## config.mk

```make
export PLATFORM = ihp-sg13g2
export DESIGN_NAME = vga_display_engine
export DESIGN_NICKNAME = d
export VERILOG_FILES = /design/src/rtl/vga_pkg.sv /design/src/rtl/vga_timing_core.sv /design/src/rtl/vga_display_engine.sv
export SDC_FILE = /design/constraint.sdc
export NUM_CORES = 1
export LEC_CHECK = 0
export BUFFER_PORTS_ARGS = -buffer_cell sg13g2_buf_4
export CAP_MARGIN = 20
export CORE_MARGIN = 22
export CORE_UTILIZATION = 50
export CTS_CLUSTER_DIAMETER = 80
export DETAILED_ROUTE_END_ITERATION = 7
export HOLD_SLACK_MARGIN = 0.1
export PLACE_DENSITY = 0.79
export SYNTH_ARGS = -nofsm -noshare
export SYNTH_HDL_FRONTEND = slang
export SYNTH_SLANG_ARGS = --single-unit
export TNS_END_PERCENT = 1
```

## constraint.sdc

```tcl
create_clock -name clk -period 1.6 [get_ports clk]
set_input_delay 0.08 -clock clk [delete_from_list [all_inputs] [get_ports clk]]
set_output_delay 0.08 -clock clk [all_outputs]
set_load 0.02 [all_outputs]
```

## src/rtl/vga_pkg.sv

```systemverilog
// vga_pkg: default 640x480@60 timing, pixel mode enum and colour expansion helpers
package vga_pkg;
  localparam int H_ACTIVE_DEF = 640;
  localparam int H_FP_DEF     = 16;
  localparam int H_SYNC_DEF   = 96;
  localparam int H_BP_DEF     = 48;
  localparam int V_ACTIVE_DEF = 480;
  localparam int V_FP_DEF     = 10;
  localparam int V_SYNC_DEF   = 2;
  localparam int V_BP_DEF     = 33;
  typedef enum logic {PIX_GREY, PIX_RGB332} pix_mode_e;
  function automatic logic [23:0] rgb332_expand(input logic [7:0] d);
    return {d[7:5], d[7:5], d[7:6], d[4:2], d[4:2], d[4:3], {4{d[1:0]}}};
  endfunction
  function automatic logic [23:0] bar_colour(input logic [2:0] i);
    return {{8{~i[1]}}, {8{~i[2]}}, {8{~i[0]}}};
  endfunction
endpackage

```

## src/rtl/vga_timing_core.sv

```systemverilog
// vga_timing_core: pixel clock-enable divider, fetch counters and stage-0 timing decodes
module vga_timing_core
  import vga_pkg::*;
#(
  parameter int DIV      = 2,
  parameter int CW       = 10,
  parameter int H_ACTIVE = H_ACTIVE_DEF,
  parameter int H_FP     = H_FP_DEF,
  parameter int H_SYNC   = H_SYNC_DEF,
  parameter int H_BP     = H_BP_DEF,
  parameter int V_ACTIVE = V_ACTIVE_DEF,
  parameter int V_FP     = V_FP_DEF,
  parameter int V_SYNC   = V_SYNC_DEF,
  parameter int V_BP     = V_BP_DEF
) (
  input  logic          clk,
  input  logic          reset,
  output logic          pix_en,
  output logic [CW-1:0] hcnt,
  output logic [CW-1:0] vcnt,
  output logic          act,
  output logic          hs,
  output logic          vs
);
  localparam int H_TOTAL = H_ACTIVE + H_FP + H_SYNC + H_BP;
  localparam int V_TOTAL = V_ACTIVE + V_FP + V_SYNC + V_BP;
  localparam int DW = DIV > 1 ? $clog2(DIV) : 1;
  logic [DW-1:0] div_cnt, div_nxt;
  logic          h_wrap, v_wrap;
  // next divider count and wrap detection of the fetch counters
  always_comb begin
    div_nxt = (div_cnt == DW'(DIV - 1)) ? '0 : div_cnt + 1'b1;
    h_wrap  = hcnt == CW'(H_TOTAL - 1);
    v_wrap  = vcnt == CW'(V_TOTAL - 1);
  end
  // pix_en is registered so it is low in reset even when DIV is 1
  always_ff @(posedge clk or negedge reset) begin
    if (!reset) begin
      div_cnt <= '0;
      pix_en  <= 1'b0;
      hcnt    <= '0;
      vcnt    <= '0;
    end else begin
      div_cnt <= div_nxt;
      pix_en  <= div_nxt == DW'(DIV - 1);
      if (pix_en) begin
        hcnt <= h_wrap ? '0 : hcnt + 1'b1;
        if (h_wrap) vcnt <= v_wrap ? '0 : vcnt + 1'b1;
      end
    end
  end
  // active area and sync windows for the current fetch position
  always_comb begin
    act = (hcnt < CW'(H_ACTIVE)) && (vcnt < CW'(V_ACTIVE));
    hs  = (hcnt >= CW'(H_ACTIVE + H_FP)) && (hcnt < CW'(H_ACTIVE + H_FP + H_SYNC));
    vs  = (vcnt >= CW'(V_ACTIVE + V_FP)) && (vcnt < CW'(V_ACTIVE + V_FP + V_SYNC));
  end
endmodule

```

## src/rtl/vga_display_engine.sv

```systemverilog
// vga_display_engine: VGA timing, sync/blank realignment and greyscale/RGB332 expansion; VGA_TEST_PATTERN_EN adds colour bars
module vga_display_engine
  import vga_pkg::*;
#(
  parameter int DIV      = 2,
  parameter int CW       = 10,
  parameter int H_ACTIVE = H_ACTIVE_DEF,
  parameter int H_FP     = H_FP_DEF,
  parameter int H_SYNC   = H_SYNC_DEF,
  parameter int H_BP     = H_BP_DEF,
  parameter int V_ACTIVE = V_ACTIVE_DEF,
  parameter int V_FP     = V_FP_DEF,
  parameter int V_SYNC   = V_SYNC_DEF,
  parameter int V_BP     = V_BP_DEF,
  parameter int H_POL    = 0,
  parameter int V_POL    = 0,
  parameter int PIX_MODE = 0
) (
  input  logic          clk,
  input  logic          reset,
`ifdef VGA_TEST_PATTERN_EN
  input  logic          test_mode,
`endif
  input  logic [7:0]    video_data,
  output logic          pix_en,
  output logic [CW-1:0] hcnt,
  output logic [CW-1:0] vcnt,
  output logic          hsync,
  output logic          vsync,
  output logic          sync_b,
  output logic          blank_b,
  output logic [7:0]    R,
  output logic [7:0]    G,
  output logic [7:0]    B,
  output logic          frame_start
);
  logic        act, hs, vs, seen;
  logic [23:0] pix_rgb;
  vga_timing_core #(
    .DIV(DIV), .CW(CW),
    .H_ACTIVE(H_ACTIVE), .H_FP(H_FP), .H_SYNC(H_SYNC), .H_BP(H_BP),
    .V_ACTIVE(V_ACTIVE), .V_FP(V_FP), .V_SYNC(V_SYNC), .V_BP(V_BP)
  ) u_core (
    .clk(clk), .reset(reset), .pix_en(pix_en), .hcnt(hcnt), .vcnt(vcnt),
    .act(act), .hs(hs), .vs(vs)
  );
  assign sync_b = 1'b0;
`ifdef VGA_TEST_PATTERN_EN
  localparam int BAR_W = H_ACTIVE / 8 > 0 ? H_ACTIVE / 8 : 1;
  logic [2:0] bar;
  // bar index only matters inside the active area, so truncation is harmless
  always_comb begin
    bar     = 3'(hcnt / CW'(BAR_W));
    pix_rgb = test_mode ? bar_colour(bar)
            : (PIX_MODE == int'(PIX_RGB332)) ? rgb332_expand(video_data) : {3{video_data}};
  end
`else
  // colour expansion of the returned frame-buffer pixel
  always_comb pix_rgb = (PIX_MODE == int'(PIX_RGB332)) ? rgb332_expand(video_data) : {3{video_data}};
`endif
  // stage 1: align sync, blank and colour with the pixel returned one slot after its fetch
  always_ff @(posedge clk or negedge reset) begin
    if (!reset) begin
      hsync       <= ~1'(H_POL);
      vsync       <= ~1'(V_POL);
      blank_b     <= 1'b0;
      {R, G, B}   <= '0;
      frame_start <= 1'b0;
      seen        <= 1'b0;
    end else begin
      frame_start <= pix_en && seen && hcnt == '0 && vcnt == '0;
      if (pix_en) begin
        seen      <= 1'b1;
        blank_b   <= act;
        hsync     <= hs ? 1'(H_POL) : ~1'(H_POL);
        vsync     <= vs ? 1'(V_POL) : ~1'(V_POL);
        {R, G, B} <= act ? pix_rgb : '0;
      end
    end
  end
endmodule

```

==> flow_metrics.env, run 1 <==
export IMPL_required_ns=1.70
export IMPL_dr_first_iter_drc_count=78
export IMPL_post_cts_resized=0
export IMPL_tightest_slew_ns=0.284
export IMPL_critical_path_buf_inv_count=0
export IMPL_synth_seq_area_share_pct=58.1
export IMPL_p_sw_uw=262
export IMPL_metal2_usage_pct=18.3
export IMPL_cts_hold_buffers=9
export IMPL_outcome="finished clean"
export IMPL_ir_drop_mv=2.89
export IMPL_syn_to_final_growth_pct=37.2
export IMPL_netlist_instances=158
export IMPL_finalCritPeriodShare_pct=86.7
export IMPL_maxCapViolCount=0
export IMPL_timing_rr_end="u_core.vcnt[8]"
export IMPL_start_util_pct=53.0
export IMPL_grt_busiest_layer="Metal2"
export IMPL_reg2reg_depth=5
export IMPL_wl_per_cell_um=29.6
export IMPL_fmax_mhz=721
export IMPL_drtPass1Iterations=4
export IMPL_post_synth_cell_area_avg_um2=18.1
export IMPL_leakagePower_nw=124
export IMPL_grt_pass1_vias=1426
export IMPL_routed_wl_metal3_um=2880
export IMPL_antennaDiodeCount=0
export IMPL_place_area_um2=3620
export IMPL_worstSetupEndpoint="u_core.vcnt[8]"
export IMPL_post_cts_setup_buffers=0
export IMPL_clock_root_buffer="buf_4"
export IMPL_cp_max_fo=7
export IMPL_hold_viol_final=0
export IMPL_synth_top_area_cell="dfrbpq_1"
export IMPL_rsz0062_at_grt="no"
export IMPL_die_x_um=120
export IMPL_r2r_start="u_core.hcnt[4]"
export IMPL_via_count=1376
export IMPL_setup_violations=0
export IMPL_switching_share_pct=15.7
export IMPL_ys_warnings_count=1
export IMPL_port_buffers=58
export IMPL_report_final_slew_viol_count=0
export IMPL_yosys_area_top_type_share_pct=58.1
export IMPL_yosys_register_bits=34
export IMPL_fin_worst_skew_ns=0.00412
export IMPL_clkPwrFrac_pct=25.4
export IMPL_rows=19
export IMPL_drtAntennaViolNets=0
export IMPL_cp_common_cell="nand4_1"
export IMPL_final_nets=234
export IMPL_fin_crit_ns=1.39
export IMPL_core_area_um2=5410
export IMPL_grtUsagemetal3_pct=9.28
export IMPL_crit_path_top_delay_cell="nor4_2"
export IMPL_ys_types=28
export IMPL_cp_arrival_ns=1.49
export IMPL_metal4_usage_pct=0
export IMPL_io_pins=60
export IMPL_critical_path_top_delay_family="simple AND/OR/NAND/NOR gates"
export IMPL_wl_um=6750
export IMPL_final_cell_area_um2=3930
export IMPL_synth_net_count=168
export IMPL_critical_path_class="register to register"
export IMPL_path_cells="nor2b_2 > nand4_1 > nor4_2 > nand4_1 > xnor2_1"
export IMPL_p_comb_share_pct=6.1
export IMPL_powerDensity_nw_per_um2=423
export IMPL_grt_max_degree=9
export IMPL_gp_congestion=0.562
export IMPL_viasPerCell=6.04
export IMPL_hold_path_class="register to register"
export IMPL_antenna_found_initial=0
export IMPL_critPathMaxStageDelay_ns=0.30
export IMPL_dp_hpwl_um=4990
export IMPL_synth_area_um2=2870
export IMPL_cp_startpoint="u_core.hcnt[4]"
export IMPL_p_seq_share_pct=68.5
export IMPL_clock_latency_ns=0.22
export IMPL_synth_area_leaders="dfrbpq_1 (58%), buf_1 (4.8%), xnor2_1 (4.1%)"
export IMPL_hold_slack_ns=0.318
export IMPL_p_int_mw=1.40
export IMPL_cts_made_buffers=9
export IMPL_grt_pass1_wl_um=10000
export IMPL_end_kind="register"
export IMPL_wl_metal4_um=75
export IMPL_clkSlewWorstSetupHoldPaths_ns=0.04
export IMPL_tritoncts="built"
export IMPL_track_usage_pct=6.60
export IMPL_route_detailed_drc=0
export IMPL_cts_sinks=34
export IMPL_tap_cell_count=0
export IMPL_htree_levels=3
export IMPL_drv_fanout=0
export IMPL_wl_metal2_um=3790
export IMPL_timing_critical_path_from_type="register"
export IMPL_dieHeight_um=120
export IMPL_nFillCells=247
export IMPL_slew_headroom_pct=88.7
export IMPL_grt_overflow=0
export IMPL_cp_num_cells=5
export IMPL_setup_tns_final_ns=0
export IMPL_die_area_um2=14300
export IMPL_drive_above_1_share_pct=31.6
export IMPL_reg2reg_slack_ns=0.21
export IMPL_clk_path_buf_depth=2
[worst register-to-register path: stages (launching register included)]
cell and delay [ns]:
dfrbpq_1 0.25, nor2b_2 0.14, nand4_1 0.27, nor4_2 0.30, nand4_1 0.18, xnor2_1 0.12
[cells by family after synthesis]
family	count (synthesis)	synth area share (%)
simple gates	52	18.4
mux	1	0.633
other cells	1	0.253
xor+xnor	13	6.58
flops	34	58.1
buf+inv	33	7.47
compound gates	24	8.53
[synth_stat cells]
cell	instances
and4_1	4
nor2_1	5
nand3_1	6
xor2_1	5
nor4_2	1
or2_2	1
a21oi_1	2
mux2_1	1
nand2_1	7
and2_1	3
o21ai_1	10
or4_1	1
nand2b_1	2
or2_1	2
xnor2_1	8
nor2b_1	1
nor4_1	6
a21o_1	3
buf_1	19
a22oi_1	9
inv_1	14
nor2b_2	1
nand4_1	5
nand2_2	1
and3_1	3
tielo	1
dfrbpq_1	34
nor3_1	3
[worst min path at each step]
stage,depth (start not counted),startpoint,slack [ns],to
2_1_floorplan,0,reset,0.18,R[0]
3_3_place_gp,3,video_data[2],0.26,R[2]
3_5_place_dp,3,video_data[0],0.26,R[0]
4_1_cts,2,vsync,0.32,vsync
5_1_grt,1,blank_b,0.33,blank_b
6_report,2,vsync,0.32,vsync
[final cells by class]
type                    instances  area, um2  share of cell area, %
inverters                      14       76.2                   1.94
clock inverters                 6       32.7                  0.830
tie cells                       1       7.26                  0.185
repair buffers                 74       1040                   26.5
flip-flops and latches         34       1670                   42.3
multi-input cells              90        980                   24.9
clock buffers                   9        131                   3.32
[per-layer routing]
metal,share of wire [%],vias to the layer above
Metal1,-,696
Metal2,56,659
Metal3,43,21
Metal4,1.1,0
Metal5,0,-
[sequential cells by signal, summed over array words and instances (netlist names)]
signal,cells
u_core.vcnt,10
frame_start,1
hsync,1
vsync,1
blank_b,1
R,8
seen,1
u_core.pix_en,1
u_core.hcnt,10
[power groups by stage]
stage / clock (mW) / sequential, mW / combinational (mW)
2_1_floorplan: 0 / 1.16 / 0.0255
3_3_place_gp: 0 / 1.15 / 0.0844
3_5_place_dp: 0 / 1.15 / 0.0856
4_1_cts: 0.431 / 1.14 / 0.0998
5_1_grt: 0.463 / 1.14 / 0.106
6_report: 0.424 / 1.14 / 0.101
[layout by cell type, fill, tap and decap left out, drive strengths merged]
cell / synthesis / final
buf: 19 / 74
dfrbpq: 34 / 34
inv: 14 / 20
o21ai: 10 / 10
a22oi: 9 / 9
dlygate4sd3: 0 / 9
xnor2: 8 / 8
nand2: 8 / 8
nor4: 7 / 7
nand3: 6 / 6
nor2: 5 / 5
nand4: 5 / 5
xor2: 5 / 5
and4: 4 / 4
and3: 3 / 3
nor3: 3 / 3
a21o: 3 / 3
and2: 3 / 3
or2: 3 / 3
nand2b: 2 / 2
a21oi: 2 / 2
nor2b: 2 / 2
or4: 1 / 1
mux2: 1 / 1
tielo: 1 / 1
[stage by stage]
step | setup WS [ns] | std cells | utilization, % | power [mW]
final | 0.213 | 228 | 72.7 | 1.67
after detailed placement | 0.233 | 204 | 66.9 | 1.24
after floorplan | 0.326 | 158 | - | 1.18
after global placement | 0.325 | 204 | 66.9 | 1.24
after CTS | 0.222 | 228 | 72.7 | 1.67
after global routing | 0.121 | 228 | 72.7 | 1.71
No activity file was read; power rests on OpenSTA's default activity.
==> run 2: changes to the inputs <==
--- a/config.mk
+++ b/config.mk
@@ -8,12 +8,13 @@
 export BUFFER_PORTS_ARGS = -buffer_cell sg13g2_buf_4
 export CAP_MARGIN = 20
 export CORE_MARGIN = 22
-export CORE_UTILIZATION = 50
+export CORE_UTILIZATION = 51
 export CTS_CLUSTER_DIAMETER = 80
 export DETAILED_ROUTE_END_ITERATION = 7
 export HOLD_SLACK_MARGIN = 0.1
-export PLACE_DENSITY = 0.79
+export PLACE_DENSITY = 0.8
 export SYNTH_ARGS = -nofsm -noshare
 export SYNTH_HDL_FRONTEND = slang
+export SYNTH_HIERARCHICAL = 1
 export SYNTH_SLANG_ARGS = --single-unit
 export TNS_END_PERCENT = 1
==> constraint.sdc (replaced) <==
create_clock -name clk -period 1.3 [get_ports clk]
set_input_delay 0.065 -clock clk [delete_from_list [all_inputs] [get_ports clk]]
set_output_delay 0.065 -clock clk [all_outputs]
set_load 0.02 [all_outputs]
==> run 2 against run 1 <==
  * Utilization down 0.88 points
  * Maximum frequency up 20%
  * Synthesized area up 7.5%
  * Clock-buffer cell count unchanged
  * Largest cell class unchanged
  * Cell count up 15%
  * Design area up 6.6%
  * Register-to-register slack worse by 0.07 ns
  * Die area up 3.4%
  * Routed wire length up 0.87%
==> flow_metrics.env, run 2 <==
export IMPL_outcome="finished clean"
export IMPL_antennaDiodeCount=0
export IMPL_htree_levels=3
export IMPL_yosys_area_top_type_share_pct=54.1
export IMPL_track_usage_pct=6.70
export IMPL_gp_congestion=0.533
export IMPL_cts_sinks=34
export IMPL_clkPwrFrac_pct=25.5
export IMPL_reg2reg_slack_ns=0.14
export IMPL_hp_start="seen"
export IMPL_slew_headroom_pct=91.6
export IMPL_synth_most_common_cell="dfrbpq_1"
export IMPL_fmax_mhz=864
export IMPL_required_ns=1.41
export IMPL_drive_above_1_share_pct=26.6
export IMPL_report_final_slew_viol_count=0
export IMPL_critical_path_buf_inv_count=1
export IMPL_grt_pass1_vias=1521
export IMPL_r2r_start="u_core/hcnt[2]"
export IMPL_maxCapViolCount=0
export IMPL_drtPass1Iterations=4
export IMPL_post_synth_cell_area_avg_um2=16.9
export IMPL_end_kind="register"
export IMPL_ys_types=25
export IMPL_rows=20
export IMPL_p_seq_share_pct=68.4
export IMPL_rsz0062_at_grt="no"
export IMPL_synth_seq_area_share_pct=54.1
export IMPL_grt_pass1_wl_um=10500
export IMPL_crit_path_top_delay_cell="dfrbpq_1"
export IMPL_io_pins=60
export IMPL_antenna_found_initial=0
export IMPL_ir_drop_mv=3.62
export IMPL_cp_max_fo=7
export IMPL_die_x_um=122
export IMPL_whs_endpoint="seen"
export IMPL_drtAntennaViolNets=0
export IMPL_die_area_um2=14800
export IMPL_synth_net_count=192
export IMPL_syn_to_final_growth_pct=36.2
export IMPL_timing_critical_path_from_type="register"
export IMPL_critical_path_class="register to register"
export IMPL_post_cts_setup_buffers=0
export IMPL_clkSlewWorstSetupHoldPaths_ns=0.04
export IMPL_synth_top_area_cell="dfrbpq_1"
export IMPL_route_detailed_drc=0
export IMPL_synth_area_um2=3080
export IMPL_finalCritPeriodShare_pct=89.0
export IMPL_clock_root_buffer="buf_4"
export IMPL_drv_fanout=0
export IMPL_powerDensity_nw_per_um2=489
export IMPL_ys_flop_type="dfrbpq_1"
export IMPL_ys_warnings_count=4
export IMPL_path_cells="and4_1 > and3_1 > buf_1 > nand3_1 > a21oi_1 > nor3_1"
export IMPL_p_int_mw=1.73
export IMPL_cp_arrival_ns=1.26
export IMPL_wl_um=6800
export IMPL_synth_area_leaders="dfrbpq_1 (54%), xnor2_1 (5.2%), o21ai_1 (5.0%)"
export IMPL_reg2reg_depth=6
export IMPL_start_util_pct=52.7
export IMPL_dieHeight_um=122
export IMPL_p_sw_uw=323
export IMPL_port_buffers=58
export IMPL_ys_top_cells_by_count="dfrbpq_1 (34), buf_1 (21), o21ai_1 (17), inv_1 (16)"
export IMPL_viasPerCell=5.67
export IMPL_hold_viol_final=0
export IMPL_final_common_cell="buf_4"
export IMPL_leakagePower_nw=136
export IMPL_place_area_um2=3880
export IMPL_final_cell_area_um2=4190
export IMPL_critical_path_top_delay_family="simple AND/OR/NAND/NOR gates"
export IMPL_final_cell_mix="buf_4 (67), dfrbpq_1 (34), inv_1 (22), buf_1 (21), o21ai_1 (17)"
export IMPL_setup_violations=0
export IMPL_cts_made_buffers=9
export IMPL_clock_latency_ns=0.22
export IMPL_hold_path_cell_count=2
export IMPL_p_comb_share_pct=6.1
export IMPL_fin_worst_skew_ns=0.00699
export IMPL_via_count=1490
export IMPL_grt_overflow=0
export IMPL_dp_hpwl_um=5180
export IMPL_final_util_pct=71.8
export IMPL_clk_path_buf_depth=2
export IMPL_tritoncts="built"
export IMPL_netlist_instances=182
export IMPL_tap_cell_count=0
export IMPL_final_nets=269
export IMPL_switching_share_pct=15.8
export IMPL_hold_slack_ns=0.302
export IMPL_fin_crit_ns=1.16
export IMPL_dr_first_iter_drc_count=163
export IMPL_critPathMaxStageDelay_ns=0.22
export IMPL_setup_tns_final_ns=0
export IMPL_wl_per_cell_um=25.9
export IMPL_core_area_um2=5840
export IMPL_tightest_slew_ns=0.210
export IMPL_timing_rr_end="u_core/hcnt[8]"
export IMPL_hold_path_class="register to register"
export IMPL_grt_max_degree=9
export IMPL_yosys_register_bits=34
-- run 2: changes by cell type after synthesis, moves of 7 or more --
cell / previous run / this run
nand2_1: 7 / 15
o21ai_1: 10 / 17
a22oi_1: 9 / 0
nand3_1: 6 / 15
-- run 2: metal layers --
| metal | vias up | routed length (um) | track usage, % |
|---|---|---|---|
| Metal3 | 29 | 3200 | 10.5 |
| Metal1 | 783 | - | - |
| Metal4 | 0 | 118 | 0 |
| Metal2 | 678 | 3490 | 17.2 |
| Metal5 | - | 0 | 0 |
-- run 2: cells by family after synthesis --
group | count (synthesis) | synth area share (%)
AOI/OAI and AO/OA | 22 | 6.48
xor gates and xnor gates | 13 | 6.12
buffers and inverters | 39 | 9.31
DFF | 34 | 54.1
muxes | 3 | 1.77
other | 1 | 0.236
and+or+nand+nor | 70 | 22.0
-- run 2: stage by stage --
| step | total power [mW] | worst slack, ns | cells |
|---|---|---|---|
| finish | 2.05 | 0.143 | 263 |
| detailed placement | 1.53 | 0.148 | 239 |
| floorplan | 1.46 | 0.0270 | 182 |
| CTS | 2.07 | 0.137 | 263 |
| global route | 2.12 | 0.0499 | 263 |
| global placement | 1.53 | 0.188 | 239 |
-- run 2: what timing repair did --
action / CTS / global route
setup endpoints to repair: 0 / 2
hold endpoints to repair: 10 / 0
resized for setup: 0 / 1
hold buffers: 9 / 0
-- run 2: worst max-delay path by stage --
stage | startpoint | endpoint | depth (start not counted)
after global placement | u_core/hcnt[2] | u_core/vcnt[1] | 6
after floorplan | u_core/div_cnt | u_core/vcnt[8] | 7
after global routing | u_core/hcnt[2] | u_core/vcnt[2] | 6
after detailed placement | u_core/vcnt[5] | R[3] | 6
after CTS | u_core/vcnt[5] | R[3] | 6
final | u_core/hcnt[2] | u_core/hcnt[8] | 6
-- run 2: power groups by stage --
stage | Clock [mW] | Combinational, mW | Sequential [mW]
3_3_place_gp | 0 | 0.109 | 1.42
4_1_cts | 0.537 | 0.127 | 1.40
3_5_place_dp | 0 | 0.110 | 1.42
2_1_floorplan | 0 | 0.0346 | 1.42
6_report | 0.524 | 0.126 | 1.40
5_1_grt | 0.586 | 0.135 | 1.40
-- run 2: tightest hold or removal path, stage by stage, from the launching register on --
cell and delay, ns:
dfrbpq_1 0.17, inv_1 0.05, nand2_1 0.05
-- run 2: final cells by class --
class,count,area [um2]
fill,273,1650
inverter,16,87.1
timing repair buffer,89,1150
tie,1,7.26
sequential,34,1670
clock buffer,9,131
multi-input combinational,108,1120
clock inverter,6,32.7
==> run 3: changes to the inputs <==
--- a/config.mk
+++ b/config.mk
@@ -8,13 +8,12 @@
 export BUFFER_PORTS_ARGS = -buffer_cell sg13g2_buf_4
 export CAP_MARGIN = 20
 export CORE_MARGIN = 22
-export CORE_UTILIZATION = 51
+export CORE_UTILIZATION = 50
 export CTS_CLUSTER_DIAMETER = 80
 export DETAILED_ROUTE_END_ITERATION = 7
 export HOLD_SLACK_MARGIN = 0.1
-export PLACE_DENSITY = 0.8
+export PLACE_DENSITY = 0.79
 export SYNTH_ARGS = -nofsm -noshare
 export SYNTH_HDL_FRONTEND = slang
-export SYNTH_HIERARCHICAL = 1
 export SYNTH_SLANG_ARGS = --single-unit
 export TNS_END_PERCENT = 1
==> run 3 against run 2 <==
  * Utilization grew 2.9 points
  * Power is essentially flat
  * Via count shrank 4.7%
  * Routed wire length shrank 3.1%
  * Critical endpoint is now u_core.vcnt[8]
  * Maximum frequency shrank 4.1%
  * Critical path depth shrank 2
  * Sequential share of layout area grew 1.5 points
  * Die area shrank 3.3%
  * Sequential cell count is the same
  * Non-clock buffer count is the same
  * Worst hold slack gained 0.0018 ns
==> flow_metrics.env, run 3 (same netlist as run 1, synthesis figures left out) <==
export IMPL_outcome="finished clean"
export IMPL_dr_first_iter_drc_count=69
export IMPL_antennaDiodeCount=0
export IMPL_clk_path_buf_depth=2
export IMPL_final_cells=243
export IMPL_antenna_found_initial=0
export IMPL_drv_fanout=0
export IMPL_hold_viol_final=0
export IMPL_required_ns=1.40
export IMPL_dp_hpwl_um=5160
export IMPL_pre_cts_ws_ns=0.0862
export IMPL_timing_critical_path_from_type="register"
export IMPL_io_pins=60
export IMPL_drive_above_1_share_pct=29.2
export IMPL_cts_made_buffers=9
export IMPL_final_cell_mix="buf_4 (67), dfrbpq_1 (34), buf_1 (22), inv_1 (20), o21ai_1 (10)"
export IMPL_hold_path_cell_count=1
export IMPL_track_usage_pct=6.66
export IMPL_rows=19
export IMPL_clock_root_buffer="buf_4"
export IMPL_switching_share_pct=15.8
export IMPL_grt_pass1_vias=1474
export IMPL_power_total_mw=2.05
export IMPL_viasPerCell=5.84
export IMPL_die_x_um=120
export IMPL_cp_max_fo=8
export IMPL_setup_tns_final_ns=0
export IMPL_core_area_um2=5410
export IMPL_fin_crit_ns=1.21
export IMPL_reg2reg_slack_ns=0.09
export IMPL_via_count=1420
export IMPL_timing_rr_end="u_core.vcnt[8]"
export IMPL_finalCritPeriodShare_pct=92.8
export IMPL_htree_levels=3
export IMPL_final_util_pct=74.7
export IMPL_cp_startpoint="u_core.hcnt[8]"
export IMPL_clock_latency_ns=0.22
export IMPL_setup_violations=0
export IMPL_cp_arrival_ns=1.31
export IMPL_drtPass1Iterations=4
export IMPL_ir_drop_mv=5.37
export IMPL_cts_sinks=34
export IMPL_start_util_pct=53.0
export IMPL_die_area_um2=14300
export IMPL_p_comb_share_pct=6.1
export IMPL_p_sw_uw=324
export IMPL_postLayoutSetupSlackWorst_ns=0.0936
export IMPL_final_nets=249
export IMPL_grt_overflow=0
export IMPL_fmax_mhz=829
export IMPL_dieHeight_um=120
export IMPL_placedCellCount=217
export IMPL_wl_um=6590
export IMPL_tritoncts="built"
export IMPL_powerDensity_nw_per_um2=508
export IMPL_clkSlewWorstSetupHoldPaths_ns=0.04
export IMPL_syn_to_final_growth_pct=40.9
export IMPL_grt_pass1_wl_um=10100
export IMPL_final_common_cell="buf_4"
export IMPL_clkPwrFrac_pct=25.5
export IMPL_report_final_slew_viol_count=0
export IMPL_port_buffers=58
export IMPL_fin_worst_skew_ns=0.00489
export IMPL_gp_congestion=0.551
export IMPL_nFillCells=235
export IMPL_maxCapViolCount=0
export IMPL_r2r_start="u_core.hcnt[8]"
export IMPL_wl_per_cell_um=27.1
export IMPL_whs_endpoint="seen"
export IMPL_route_detailed_drc=0
export IMPL_drtAntennaViolNets=0
export IMPL_p_int_mw=1.73
export IMPL_reg2reg_depth=4
export IMPL_tap_cell_count=0
export IMPL_leakagePower_nw=120
export IMPL_rsz0062_at_grt="no"
export IMPL_slew_headroom_pct=88.8
export IMPL_hp_start="seen"
export IMPL_end_kind="register"
export IMPL_tightest_slew_ns=0.280
export IMPL_grt_max_degree=9
export IMPL_critical_path_class="register to register"
export IMPL_p_seq_share_pct=68.4
export IMPL_hold_path_class="register to register"
==> run 3: worst max path at each step <==
stage | to | cells past startpoint
after floorplan | u_core.vcnt[8] | 5
after global placement | u_core.vcnt[0] | 5
after detailed placement | u_core.vcnt[8] | 5
after CTS | u_core.vcnt[8] | 5
after global routing | u_core.vcnt[8] | 4
final | u_core.vcnt[8] | 4
==> run 3: critical path, stage by stage (launching register included) <==
cell and delay, ns:
dfrbpq_1 0.27, nand4_1 0.23, nor4_2 0.28, nand4_1 0.19, xnor2_1 0.11
==> run 3: power groups by stage <==
| stage | logic, mW | clock network [mW] | registers (mW) |
|---|---|---|---|
| detailed placement | 0.107 | 0 | 1.42 |
| global route | 0.132 | 0.575 | 1.40 |
| global placement | 0.105 | 0 | 1.42 |
| CTS | 0.125 | 0.528 | 1.40 |
| floorplan | 0.0314 | 0 | 1.42 |
| finish | 0.125 | 0.523 | 1.40 |
==> run 3: per-stage QoR <==
| step | hold slack (ns) | instance area [um2] |
|---|---|---|
| after floorplan | 0.162 | 2870 |
| after global placement | 0.243 | 3720 |
| after detailed placement | 0.249 | 3720 |
| after CTS | 0.308 | 4030 |
| after global routing | 0.322 | 4040 |
| final | 0.304 | 4040 |
==> run 3: what timing repair did <==
| action | in CTS | in global routing |
|---|---|---|
| setup buffers | 0 | 2 |
| endpoints found under the setup margin | 0 | 1 |
| hold buffers | 9 | 0 |
| resized for setup | 0 | 0 |
| endpoints found under the hold margin | 11 | 0 |
==> run 3: final cells by class <==
type	instances	area, um2	share of cell area [%]
sequential	34	1670	41.2
tie	1	7.26	0.180
multi-input combinational	90	980	24.2
clock buffer	9	131	3.23
clock inverter	6	32.7	0.808
timing repair buffer	89	1150	28.4
inverter	14	76.2	1.89
==> run 3: metal layers <==
metal / vias to the layer above / GRT usage, % / routed length, um
Metal5: - / 0 / 0
Metal4: 0 / 0 / 65
Metal3: 19 / 10.6 / 2960
Metal2: 674 / 16.8 / 3570
Metal1: 727 / - / -
